### src/rtl/gf2_xform_pkg.sv
// Shared types and constants for the GF(2) matrix transform block:
// FSM states, the 8x8 power-on matrix for bank 0 and an index-width helper.
package gf2_xform_pkg;

  typedef enum logic [1:0] {
    ST_RUN   = 2'd0,
    ST_DRAIN = 2'd1,
    ST_LOAD  = 2'd2
  } state_e;

  // Bank 0 rows 0..7 when W == 8; bit 7 of each row is column 0.
  localparam logic [7:0] DEFAULT_ROWS [8] = '{
    8'hA0, 8'hAC, 8'hD2, 8'h70, 8'hC6, 8'h52, 8'h0A, 8'hDD
  };

  // Width of an index into n items, never narrower than one bit.
  function automatic int idxWidth(input int n);
    return (n > 1) ? $clog2(n) : 1;
  endfunction

endpackage

### src/rtl/gf2_matvec.sv
// Combinational W x W matrix-vector product over GF(2).
// Result bit W-1-i is the parity of row i masked by the input vector.
module gf2_matvec #(
  parameter int W = 8
) (
  input  logic [W-1:0][W-1:0] mat_i,
  input  logic [W-1:0]        vec_i,
  output logic [W-1:0]        prod_o
);

  always_comb begin
    prod_o = '0;
    for (int i = 0; i < W; i++) begin
      prod_o[W-1-i] = ^(mat_i[i] & vec_i);
    end
  end

endmodule

### src/rtl/gf2_matrix_xform.sv
// Two-stage GF(2) matrix transform with banked, row-writable matrices.
// Row writes wait for the pipeline to drain so no word sees a half-updated matrix.
module gf2_matrix_xform
  import gf2_xform_pkg::*;
#(
  parameter  int W     = 8,
  parameter  int NBANK = 2,
  localparam int BW    = idxWidth(NBANK),
  localparam int RW    = idxWidth(W)
) (
  input  logic          clk,
  input  logic          rst,
  input  logic          in_valid,
  output logic          in_ready,
  input  logic [W-1:0]  in_data,
  input  logic [BW-1:0] in_bank,
  output logic          out_valid,
  input  logic          out_ready,
  output logic [W-1:0]  out_data,
  input  logic          cfg_we,
  input  logic [BW-1:0] cfg_bank,
  input  logic [RW-1:0] cfg_row,
  input  logic [W-1:0]  cfg_data,
  output logic          cfg_ack
);

  typedef logic [W-1:0][W-1:0] matrix_t;

  matrix_t       mat_q [NBANK];
  state_e        state_q, state_d;
  logic          s1Valid_q, s1Valid_d;
  logic [W-1:0]  s1Data_q, s1Data_d;
  logic [BW-1:0] s1Bank_q, s1Bank_d;
  logic          s2Valid_q, s2Valid_d;
  logic [W-1:0]  s2Data_q, s2Data_d;

  logic          s2Free, s1CanTake, pipeEmpty, inFire;
  logic          inBankOk, cfgBankOk, cfgRowOk;
  logic [W-1:0]  product;

  function automatic logic [W-1:0] resetRow(input int b, input int i);
    logic [W-1:0] row;
    if (W == 8 && b == 0) row = W'(DEFAULT_ROWS[i[2:0]]);
    else                  row = W'(1) << (W - 1 - i);
    return row;
  endfunction

  assign s2Free    = !s2Valid_q || out_ready;
  assign s1CanTake = !s1Valid_q || s2Free;
  assign pipeEmpty = !s1Valid_q && !s2Valid_q;
  assign inFire    = in_valid && in_ready;
  assign inBankOk  = 32'(in_bank) < NBANK;
  assign cfgBankOk = 32'(cfg_bank) < NBANK;
  assign cfgRowOk  = 32'(cfg_row) < W;

  assign out_valid = s2Valid_q && !rst;
  assign out_data  = s2Data_q;

  gf2_matvec #(.W(W)) uMatvec (
    .mat_i  (mat_q[s1Bank_q]),
    .vec_i  (s1Data_q),
    .prod_o (product)
  );

  always_ff @(posedge clk) begin
    if (rst) state_q <= ST_RUN;
    else     state_q <= state_d;
  end

  // A pending config write blocks new input immediately, even in the same cycle as in_valid.
  always_comb begin
    state_d  = state_q;
    in_ready = 1'b0;
    cfg_ack  = 1'b0;
    case (state_q)
      ST_RUN: begin
        in_ready = !cfg_we && s1CanTake;
        if (cfg_we) state_d = ST_DRAIN;
      end
      ST_DRAIN: begin
        if (pipeEmpty) state_d = cfg_we ? ST_LOAD : ST_RUN;
      end
      ST_LOAD: begin
        cfg_ack = 1'b1;
        state_d = ST_RUN;
      end
      default: state_d = ST_RUN;
    endcase
    if (rst) begin
      in_ready = 1'b0;
      cfg_ack  = 1'b0;
    end
  end

  always_comb begin
    s1Valid_d = s1Valid_q;
    s1Data_d  = s1Data_q;
    s1Bank_d  = s1Bank_q;
    s2Valid_d = s2Valid_q;
    s2Data_d  = s2Data_q;
    if (s2Free) begin
      s2Valid_d = s1Valid_q;
      if (s1Valid_q) s2Data_d = product;
    end
    if (s1CanTake) begin
      s1Valid_d = inFire;
      if (inFire) begin
        s1Data_d = in_data;
        s1Bank_d = inBankOk ? in_bank : '0;
      end
    end
  end

  always_ff @(posedge clk) begin
    if (rst) begin
      s1Valid_q <= 1'b0;
      s1Data_q  <= '0;
      s1Bank_q  <= '0;
      s2Valid_q <= 1'b0;
      s2Data_q  <= '0;
    end else begin
      s1Valid_q <= s1Valid_d;
      s1Data_q  <= s1Data_d;
      s1Bank_q  <= s1Bank_d;
      s2Valid_q <= s2Valid_d;
      s2Data_q  <= s2Data_d;
    end
  end

  always_ff @(posedge clk) begin
    if (rst) begin
      for (int b = 0; b < NBANK; b++) begin
        for (int i = 0; i < W; i++) begin
          mat_q[b][i] <= resetRow(b, i);
        end
      end
    end else if (state_q == ST_LOAD && cfg_we && cfgBankOk && cfgRowOk) begin
      mat_q[cfg_bank][cfg_row] <= cfg_data;
    end
  end

endmodule

### config.mk
export PLATFORM = asap7
export DESIGN_NAME = gf2_matrix_xform
export DESIGN_NICKNAME = d
export VERILOG_FILES = /design/src/rtl/gf2_xform_pkg.sv /design/src/rtl/gf2_matvec.sv /design/src/rtl/gf2_matrix_xform.sv
export SDC_FILE = /design/constraint.sdc
export NUM_CORES = 1
export LEC_CHECK = 0
export BUFFER_PORTS_ARGS = -buffer_cell BUFx2_ASAP7_75t_R
export CORE_MARGIN = 1
export CORE_UTILIZATION = 36
export CORNER = BC
export DETAILED_ROUTE_END_ITERATION = 10
export HOLD_SLACK_MARGIN = 10.0
export PLACE_DENSITY = 0.55
export REMOVE_ABC_BUFFERS = 1
export SETUP_SLACK_MARGIN = 10.0
export SLEW_MARGIN = 30
export SYNTH_ARGS = -nofsm -noshare
export SYNTH_HDL_FRONTEND = slang
export SYNTH_SLANG_ARGS = --single-unit
### constraint.sdc
# times in ps, capacitances in fF
create_clock -name clk -period 190 [get_ports clk]
set_input_delay 38 -clock clk [delete_from_list [all_inputs] [get_ports clk]]
set_output_delay 38 -clock clk [all_outputs]
set_load 2 [all_outputs]
==> metrics.txt, run 1 <==
synthesis-to-finish area growth 25.5%; Starting Density 36.8%; number of global-route vias before repair 7376; post-route clock period utilization 115%; Slowest cell on crit path DFFHQNx3; via density per instance 7.12; reg2reg end out_data[1]; largest net degree at the start of global routing 26; Synth top area share about two fifths; relative slew slack 78.3%; Post-Route WL 2940 um; fin crit period roughly 220 ps; Pwr Density around 21000 nW/um2; Distinct cells, synth 27; M4 GRT Util 1.65%; port bufs 36; io pins 37; # clock sinks 150; final clock skew between 4 and 5 ps; Crit. path cell count 8; GRT overflow 0; max cap viols 0; fin cells roughly 1200; setup violators final 115; Die ar. 385 um2; Core Area 303 um2; Post-DP HPWL 1940 um; Mapped Cells 854; die outline width 19.6 um; status finished, violations left; failing checks setup timing; gp weighted congestion 0.570; critical path arrival about 270 ps; Critical Path Fanout Max 8; routed length per instance roughly 2.5 um; placed cell areas ~120 um2; Inserted Diodes 0; worst slew pin tran 69.6 ps; delay-heaviest family, CP flip-flops; Reg area between 40 and 50 um2; area of the multi-input gates 59.3 um2; LEAKAGE 109 nW; Most common cell on crit path XNOR2x1; area leader, netlist DFFHQNx1; layout cell share with drive strength beyond 1 38.8%; clk slew on worst S/H paths 14 ps; GRT M2 Usage 22.6%; Most Used Layer, Global Route M2; critical path type reg2reg; Synth area leaders DFFHQNx1 39%, OA211x2 8.6%, XNOR2x1 7.5%; Layout Nets 1060; CTS tree done; Reg2Reg Depth 8; Setup crit start kind flip-flop; syn_area_per_cell 0.131 um2; Crit. End Element flip-flop; Clock Root Buffer BUFx4; M3 GRT Util 18.2%; Vias 8369; DRT Pass-1 Iters 4; Num CTS Buffers 17; Max clock buf depth 2; clock latency on the worst-skew pair 65 ps; Max rail drop VDD 7.06 mV; Placed Instances 1051; CP bufs+invs 2; synthesized cell area around 110 um2; post-synthesis sequential area ratio 39.2%; num rows between 60 and 70; # fillers 1511; Fmax 4560 MHz; post-route cell area 140 um2; CP Capture Point out_data[1]; crit path cell chain BUFx12f, BUFx12f, NAND2x1, OA211x2, XNOR2x1, XNOR2x1, XNOR2x1, OA211x2; ANT nets after route 0; synth warn 1; Hold Fails Final Rpt 0; post-place setup slack -27.9 ps; post-route worst setup slack -29.3 ps; hold path cells 3; global-route wire length before repair 4280 um; Iter 0 DRT Violations 185; setup repair after global routing missed its margin yes; HP Class in2reg; max incr delay on CP roughly 60 ps; max-slew violations 0; GRT Total Usage 9.18%; htree depth 4; DRC viols 0; DIE HEIGHT 19.6 um; synthesized flop and latch total 150; worst endpoint required time 244 ps; R2R Setup Slk -29 ps
## cells in the final DEF (no fill, tap or decap), drive strengths merged
| cell | Yosys | final |
|---|---|---|
| NAND2 | 83 | 83 |
| AND4 | 8 | 8 |
| OR3 | 29 | 29 |
| INV | 107 | 114 |
| XOR2 | 8 | 8 |
| AND5 | 1 | 1 |
| BUF | 59 | 234 |
| NOR2 | 3 | 3 |
| OR4 | 1 | 1 |
| DFFHQN | 150 | 150 |
| OA211 | 82 | 82 |
| OR5 | 2 | 2 |
| OA21 | 44 | 44 |
| XNOR2 | 48 | 48 |
| AND2 | 11 | 13 |
| AOI21 | 25 | 25 |
| CKINVDC | 0 | 2 |
| AO21 | 72 | 75 |
| AND3 | 77 | 77 |
| OAI21 | 44 | 48 |
## how the worst min path moves through the flow
stage          slack (ps)         start           end
6_report               13   cfg_data[7]  mat_q[0][15]
2_1_floorplan          34           rst     s1Valid_q
3_5_place_dp           36  mat_q[1][35]  mat_q[1][35]
4_1_cts                11   cfg_data[7]  mat_q[0][15]
5_1_grt                13   cfg_data[7]  mat_q[0][15]
3_3_place_gp           36  mat_q[1][21]  mat_q[1][21]
## report_power, final
part           internal (mW)  switching, mW
logic                  0.189          0.186
registers               1.21         0.0105
clock network          0.822          0.542
total                   2.23          0.739
## worst register-to-register path: stages, from the launching register on
cell and delay (ps):
DFFHQNx3 60, BUFx12f 21, BUFx12f 27, NAND2x1 7, OA211x2 22, XNOR2x1 18
XNOR2x1 19, XNOR2x1 18, OA211x2 19
## cell usage after synthesis
cell	number
AND2x4	1
OAI21x1	44
XOR2x2	2
BUFx4f	1
OA21x2	44
OA211x2	82
BUFx2	38
INVx1	105
AND5x1	1
BUFx6f	1
XNOR2x1	48
BUFx12f	7
BUFx3	12
AND2x2	10
AND4x1	7
OR4x1	1
DFFHQNx1	150
AND3x1	77
XOR2x1	6
NAND2x1	83
OR5x1	2
INVx2	2
AOI21x1	25
AND4x2	1
AO21x1	72
NOR2x1	3
OR3x1	29
## logic make-up (layout without fill, tap and decap cells)
family	after synthesis	in the layout	synth area share (%)
compound gates	267	274	25.4
simple gates	215	217	17.1
buf+inv	166	350	9.52
flops	150	150	39.2
xor+xnor	56	56	8.75
## stage by stage
stage | util [%] | total power [mW] | hold WS, ps | TNS (ps)
CTS | 45.4 | 2.95 | 11.3 | -301
detailed placement | 40.3 | 1.58 | 36.3 | -1416
floorplan | - | 1.48 | 34.0 | -12604
finish | 46.2 | 2.96 | 12.6 | -724
global placement | 40.3 | 1.58 | 36.4 | -1441
global route | 46.2 | 3.02 | 12.6 | -1355
## layout make-up
cell class	count	share of cell area, %
Sequential cell	150	31.2
Clock inverter	9	0.895
Tap cell	128	2.66
Timing Repair Buffer	211	15.7
Multi-Input combinational cell	547	42.3
Inverter	107	3.38
Clock buffer	23	3.76
## what timing repair did
action / 4_1_cts / 5_1_grt
pin swaps: 70 / 28
resized for setup: 58 / 22
hold buffers: 34 / 1
setup buffers: 28 / 12
setup endpoints to repair: 122 / 136
cloned: 15 / 2
hold endpoints to repair: 21 / 1
## layer usage
layer,vias to the layer above,routed length (um)
M5,0,62
M3,466,1430
M7,-,0
M6,0,0
M1,3180,-
M2,4671,1200
M4,52,247
## state kept, by name, summed over array words and instances, names as in the netlist, named ones only
name       flops
s1Data_q       8
state_q        2
out_data       8
mat_q        128
s2Valid_q      1
s1Valid_q      1
s1Bank_q       1
No activity file was read; power rests on OpenSTA's default activity.
==> inputs of run 2 (changes only) <==
Settings changed: CELL_PAD_IN_SITES_DETAIL_PLACEMENT from default to 1, CELL_PAD_IN_SITES_GLOBAL_PLACEMENT from default to 2, PLACE_DENSITY 0.55 to 0.75.
==> run 2 against run 1 <==
Net effect: the run still ends with setup timing unresolved; sequential power about the same; clock skew up 0.061 ps; sequential share of layout area shrank 0.55 points; power fell by 5.7%; global-route usage is 0.55 points higher; count of clock-buffer cells in the layout decreased by 2.
==> metrics.txt, run 2 (synthesized netlist as in run 1, its figures left out) <==
reg2reg end out_data[3]; DRC viols 0 (unchanged); relative slew slack 76.3% (-1.9 points); Hold Fails Final Rpt 0 (unchanged); Iter 0 DRT Violations 160 (-14%); max FFs per register 128 (unchanged); via density per instance 7.12 (about the same); setup violators final 128 (+11%); Layout Nets 1084 (+2.3%); number of global-route vias before repair 7793 (+5.7%); port bufs 36 (unchanged); Power Total 2.80 mW (-5.7%); Starting Density 36.8% (unchanged); setup TNS -1377 ps (-653 ps); # fillers 1974 (+31%); post-route cell area 143 um2 (+1.8%); DRT Pass-1 Iters 4 (unchanged); post-route worst setup slack -29.6 ps (-0.352 ps); Reg2Reg Depth 8 (unchanged); Vias 8536 (+2.0%); WHS 12.3 ps (-0.253 ps); critical path arrival 274 ps (about the same); GRT overflow 0 (unchanged); worst slew pin tran 75.8 ps (+6.22 ps); LEAKAGE 115 nW (+4.7%); io pins 37 (unchanged); Num CTS Buffers 17 (unchanged); Reg area 43.8 um2 (unchanged); ANT nets after route 0 (unchanged); WHS Endpoint mat_q[0][40]; Fmax 4550 MHz (-0.16%); routed length per instance 2.58 um (+3.2%); Inserted Diodes 0 (unchanged); placed cell areas 124 um2 (+1.2%); final clock skew 4.68 ps (+0.0605 ps); Post-DP HPWL 2000 um (+3.0%); max incr delay on CP 63 ps (+2 ps); GRT Total Usage 9.74% (+0.55 points); gp weighted congestion 0.564 (-0.97%); Placed Instances 1065 (+1.3%); post-route clock period utilization 116% (+0.19 points); synthesis-to-finish area growth 27.7%; setup repair after global routing missed its margin yes; global-route wire length before repair 4510 um (+5.5%); Post-Route WL 3090 um (+5.3%); commonest non-fill, non-tap cells in the layout 149 x DFFHQNx1, 103 x INVx1, 94 x BUFx3; fin cells 1199 (+2.0%); CTS tree done; Setup crit start kind flip-flop; Clock Root Buffer BUFx4; R2R Setup Slk -30 ps (about the same); Slowest cell on crit path DFFHQNx3; failing checks setup timing; Layout Utilization 47.0% (+0.82 points); layout cell share with drive strength beyond 1 40.7% (+1.9 points); DIE HEIGHT 19.6 um (unchanged); num rows 64 (unchanged); Hold Startpoint cfg_data[0]; Max clock buf depth 2 (unchanged); worst endpoint required time 245 ps (about the same); Critical Path Fanout Max 8 (unchanged); clock latency on the worst-skew pair 65 ps (about the same); crit path cell chain BUFx12f, BUFx12f, NAND2x1, OA211x2, XNOR2x1, XNOR2x1, XNOR2x1, OA211x2; htree depth 4 (unchanged); max-slew violations 0 (unchanged); area of the multi-input gates 58.8 um2 (-0.76%); clk slew on worst S/H paths 14 ps (about the same); Biggest register mat_q; status finished, violations left; Die ar. 385 um2 (unchanged); max cap viols 0 (unchanged); # clock sinks 150 (unchanged); most common cell after layout, fill and taps aside DFFHQNx1; largest net degree at the start of global routing 33 (+27%); post-place setup slack -24.4 ps (+3.55 ps); HP Class in2reg; critical path type reg2reg; Most common cell on crit path XNOR2x1; Crit. End Element flip-flop; hold path cells 3 (unchanged); fin crit period 220 ps (+0.352 ps); Core Area 303 um2 (unchanged); die outline width 19.6 um (unchanged); Max rail drop VDD 7.51 mV (+6.4%); Pwr Density 19600 nW/um2 (-7.3%)
[run 2: cell count changes in the layout (fill, tap and decap cells not counted), sizes merged]
cell and change:
AND2 -1, BUF +28, INV +2, AO21 -3, OAI21 -2
[run 2: how the worst max path moves through the flow]
stage                           from          end  depth (start not counted)  slack (ps)
after floorplan            flip-flop  out_data[4]                          5        -282
after global placement     flip-flop  out_data[0]                          8         -23
after detailed placement   flip-flop  out_data[0]                          8         -24
after CTS                 state_q[1]     in_ready                          4         -29
after global routing      state_q[1]     in_ready                          4         -35
final                      flip-flop  out_data[3]                          8         -30
[run 2: metal layers]
| metal | routed length, um | vias to the layer above | track usage (%) |
|---|---|---|---|
| M2 | 1280 | 4888 | 23.5 |
| M6 | 0 | 0 | 0 |
| M3 | 1540 | 384 | 20.1 |
| M5 | 37 | 0 | 1.49 |
| M1 | - | 3216 | - |
| M4 | 231 | 48 | 2.00 |
| M7 | 0 | - | 0 |
[run 2: cell type report]
class	instances	share of cell area, %
Multi-Input combinational cell	541	41.3
Sequential cell	150	30.7
Timing Repair Buffer	241	18.2
Inverter	107	3.32
Clock buffer	21	2.82
Tap cell	128	2.62
Clock inverter	11	1.05
[run 2: power breakdown]
group	total (mW)	switching, mW	internal, mW
registers	1.22	0.0101	1.21
logic	0.397	0.192	0.204
clock network	1.17	0.545	0.630
total	2.80	0.747	2.05
[run 2: timing repair]
action                                  in CTS  in global routing
gates resized for setup                     64                 41
hold buffers                                36                  2
pin swaps                                   87                 57
endpoints found under the hold margin       30                  2
gates cloned                                18                  5
setup buffers                               25                 16
endpoints found under the setup margin     131                138
[run 2: worst max-delay path: cells and delay by family, from the launching register on]
kind	cells	cell delay, ps
DFF	1	63
and+or+nand+nor	1	8
AOI/OAI and AO/OA	2	41
xor gates and xnor gates	3	54
buffers and inverters	2	39
==> inputs of run 3 (changes only) <==
Settings changed: PLACE_DENSITY 0.75 to default, PLACE_DENSITY_LB_ADDON from default to 0.08.
==> run 3 against run 2 <==
Net effect: the flow still finishes with violations (setup timing); via count fell by 0.27%; highest routed layer unchanged; clock skew rose by 0.19 ps; largest cell class unchanged; clock power rose by 14%; count of clock-buffer cells in the layout rose by 3; flip-flop and latch count did not move.
==> metrics.txt, run 3 (synthesized netlist as in run 1, its figures left out) <==
Starting Density 36.8% (unchanged); fin cells 1188 (-0.92%); global-route wire length before repair 4750 um (+5.2%); fin crit period 223 ps (+3.29 ps); Pwr Density 20900 nW/um2 (+6.3%); Max clock buf depth 2 (unchanged); Slowest cell on crit path DFFHQNx3; Max rail drop VDD 8.43 mV (+12%); GRT overflow 0 (unchanged); ANT nets after route 0 (unchanged); max incr delay on CP 62 ps (about the same); max cap viols 0 (unchanged); max FFs per register 128 (unchanged); relative slew slack 77.4% (+1.1 points); failing checks setup timing; die outline width 19.6 um (unchanged); Most Used Layer, Global Route M2; number of global-route vias before repair 8125 (+4.3%); HP Class in2reg; M4 GRT Util 2.13% (+0.13 points); LEAKAGE 112 nW (-1.9%); most common cell after layout, fill and taps aside DFFHQNx1; port bufs 36 (unchanged); Fmax 4490 MHz (-1.5%); post-route clock period utilization 117% (+1.7 points); delay-heaviest family, CP flip-flops; Die ar. 385 um2 (unchanged); post-place setup slack -23.7 ps (+0.711 ps); CP bufs+invs 2 (unchanged); gp weighted congestion 0.582 (+3.3%); worst slew pin tran 72.3 ps (-3.46 ps); GRT M2 Usage 24.2% (+0.68 points); Critical Path Fanout Max 7 (-1); DIE HEIGHT 19.6 um (unchanged); Post-DP HPWL 2260 um (+13%); htree depth 4 (unchanged); final clock skew 4.87 ps (+0.187 ps); Layout Nets 1073 (-1.0%); Setup crit start kind flip-flop; M3 GRT Util 21.7% (+1.6 points); DRC viols 0 (unchanged); Num CTS Buffers 17 (unchanged); clk slew on worst S/H paths 13 ps (about the same); synthesis-to-finish area growth 26.4%; placed cell areas 123 um2 (-0.17%); io pins 37 (unchanged); crit path cell chain BUFx12f, BUFx12f, NAND2x1, OA211x2, XOR2x2, XNOR2x1, XNOR2x1, OA211x2; Crit. End Element flip-flop; DRT Pass-1 Iters 4 (unchanged); # clock sinks 150 (unchanged); clock latency on the worst-skew pair 66 ps (about the same); post-route worst setup slack -32.9 ps (-3.29 ps); setup repair after global routing missed its margin yes; setup violators final 116 (-9.4%); critical path type reg2reg; Core Area 303 um2 (unchanged); post-route cell area 141 um2 (-1.0%); Iter 0 DRT Violations 189 (+18%); Biggest register mat_q; routed length per instance 2.68 um (+3.9%); layout cell share with drive strength beyond 1 39.8% (-0.90 points); Inserted Diodes 0 (unchanged); max-slew violations 0 (unchanged); Post-Route WL 3180 um (+2.9%); Placed Instances 1066 (+0.094%); largest net degree at the start of global routing 29 (-12%); setup TNS -950 ps (+428 ps); Power Total 2.94 mW (+5.2%); via density per instance 7.17 (+0.65%); num rows 64 (unchanged); Vias 8513 (-0.27%); Clock Root Buffer BUFx4; # fillers 1935 (-2.0%); Reg area 43.8 um2 (unchanged); status finished, violations left; CTS tree done; Hold Fails Final Rpt 0 (unchanged); worst endpoint required time 245 ps (about the same); GRT Total Usage 10.3% (+0.54 points); critical path arrival 278 ps (+3 ps); area of the multi-input gates 58.7 um2 (-0.22%); commonest non-fill, non-tap cells in the layout 149 x DFFHQNx1, 104 x INVx1, 93 x BUFx3
==> run 3: cell count changes in the layout (fill, tap and decap cells not counted), moves of 3 or more <==
cell | before | now
BUFx12f | 16 | 13
NAND2x1 | 73 | 76
NAND2x2 | 10 | 7
BUFx2 | 74 | 71
BUFx24 | 0 | 3
BUFx6f | 52 | 47
INVx3 | 4 | 7
BUFx4 | 4 | 7
==> run 3: routing by layer <==
layer / share of wire [%] / wire (um)
M3: 51 / 1620
M7: 0 / 0
M5: 1.4 / 43
M2: 42 / 1330
M6: 0 / 0
M4: 5.9 / 187
==> run 3: worst min-delay path, delay by kind of cell <==
family          cells  cell delay (ps)
compound gates      1                9
buf+inv             2               41
==> run 3: cell type report <==
cell class | instances | share of cell area [%]
Clock inverter | 8 | 0.434
Clock buffer | 24 | 3.78
Inverter | 107 | 3.35
Sequential cell | 150 | 31.0
Multi-Input combinational cell | 541 | 41.6
Tap cell | 128 | 2.65
Timing Repair Buffer | 230 | 17.2
==> run 3: stage by stage <==
step | hold slack, ps | util (%)
floorplan | 34.0 | -
global placement | 36.3 | 40.7
detailed placement | 36.3 | 40.7
CTS | 11.2 | 46.1
global route | 12.9 | 46.5
finish | 14.6 | 46.5
==> run 3: final timing paths <==
kind / slack [ps] / from / cells after the start / endpoint
min: 15 / rst / 3 / s1Valid_q
max: -33 / flip-flop / 8 / out_data[7]
min reg2reg: 37 / mat_q[1][21] / 1 / mat_q[1][21]
max reg2reg: -33 / flip-flop / 8 / out_data[7]
==> run 3: power by group <==
| part | internal [mW] | switching (mW) | leakage (nW) |
|---|---|---|---|
| registers | 1.22 | 0.0104 | 23.3 |
| logic | 0.197 | 0.190 | 83.4 |
| clock network | 0.820 | 0.509 | 5.59 |
==> run 3: timing repair <==
action / in CTS / in global routing
gates resized for setup: 76 / 15
cloned: 15 / 0
endpoints found under the hold margin: 30 / 2
endpoints found under the setup margin: 124 / 139
pin swaps: 88 / 45
setup buffers: 32 / 7
hold buffers: 35 / 2
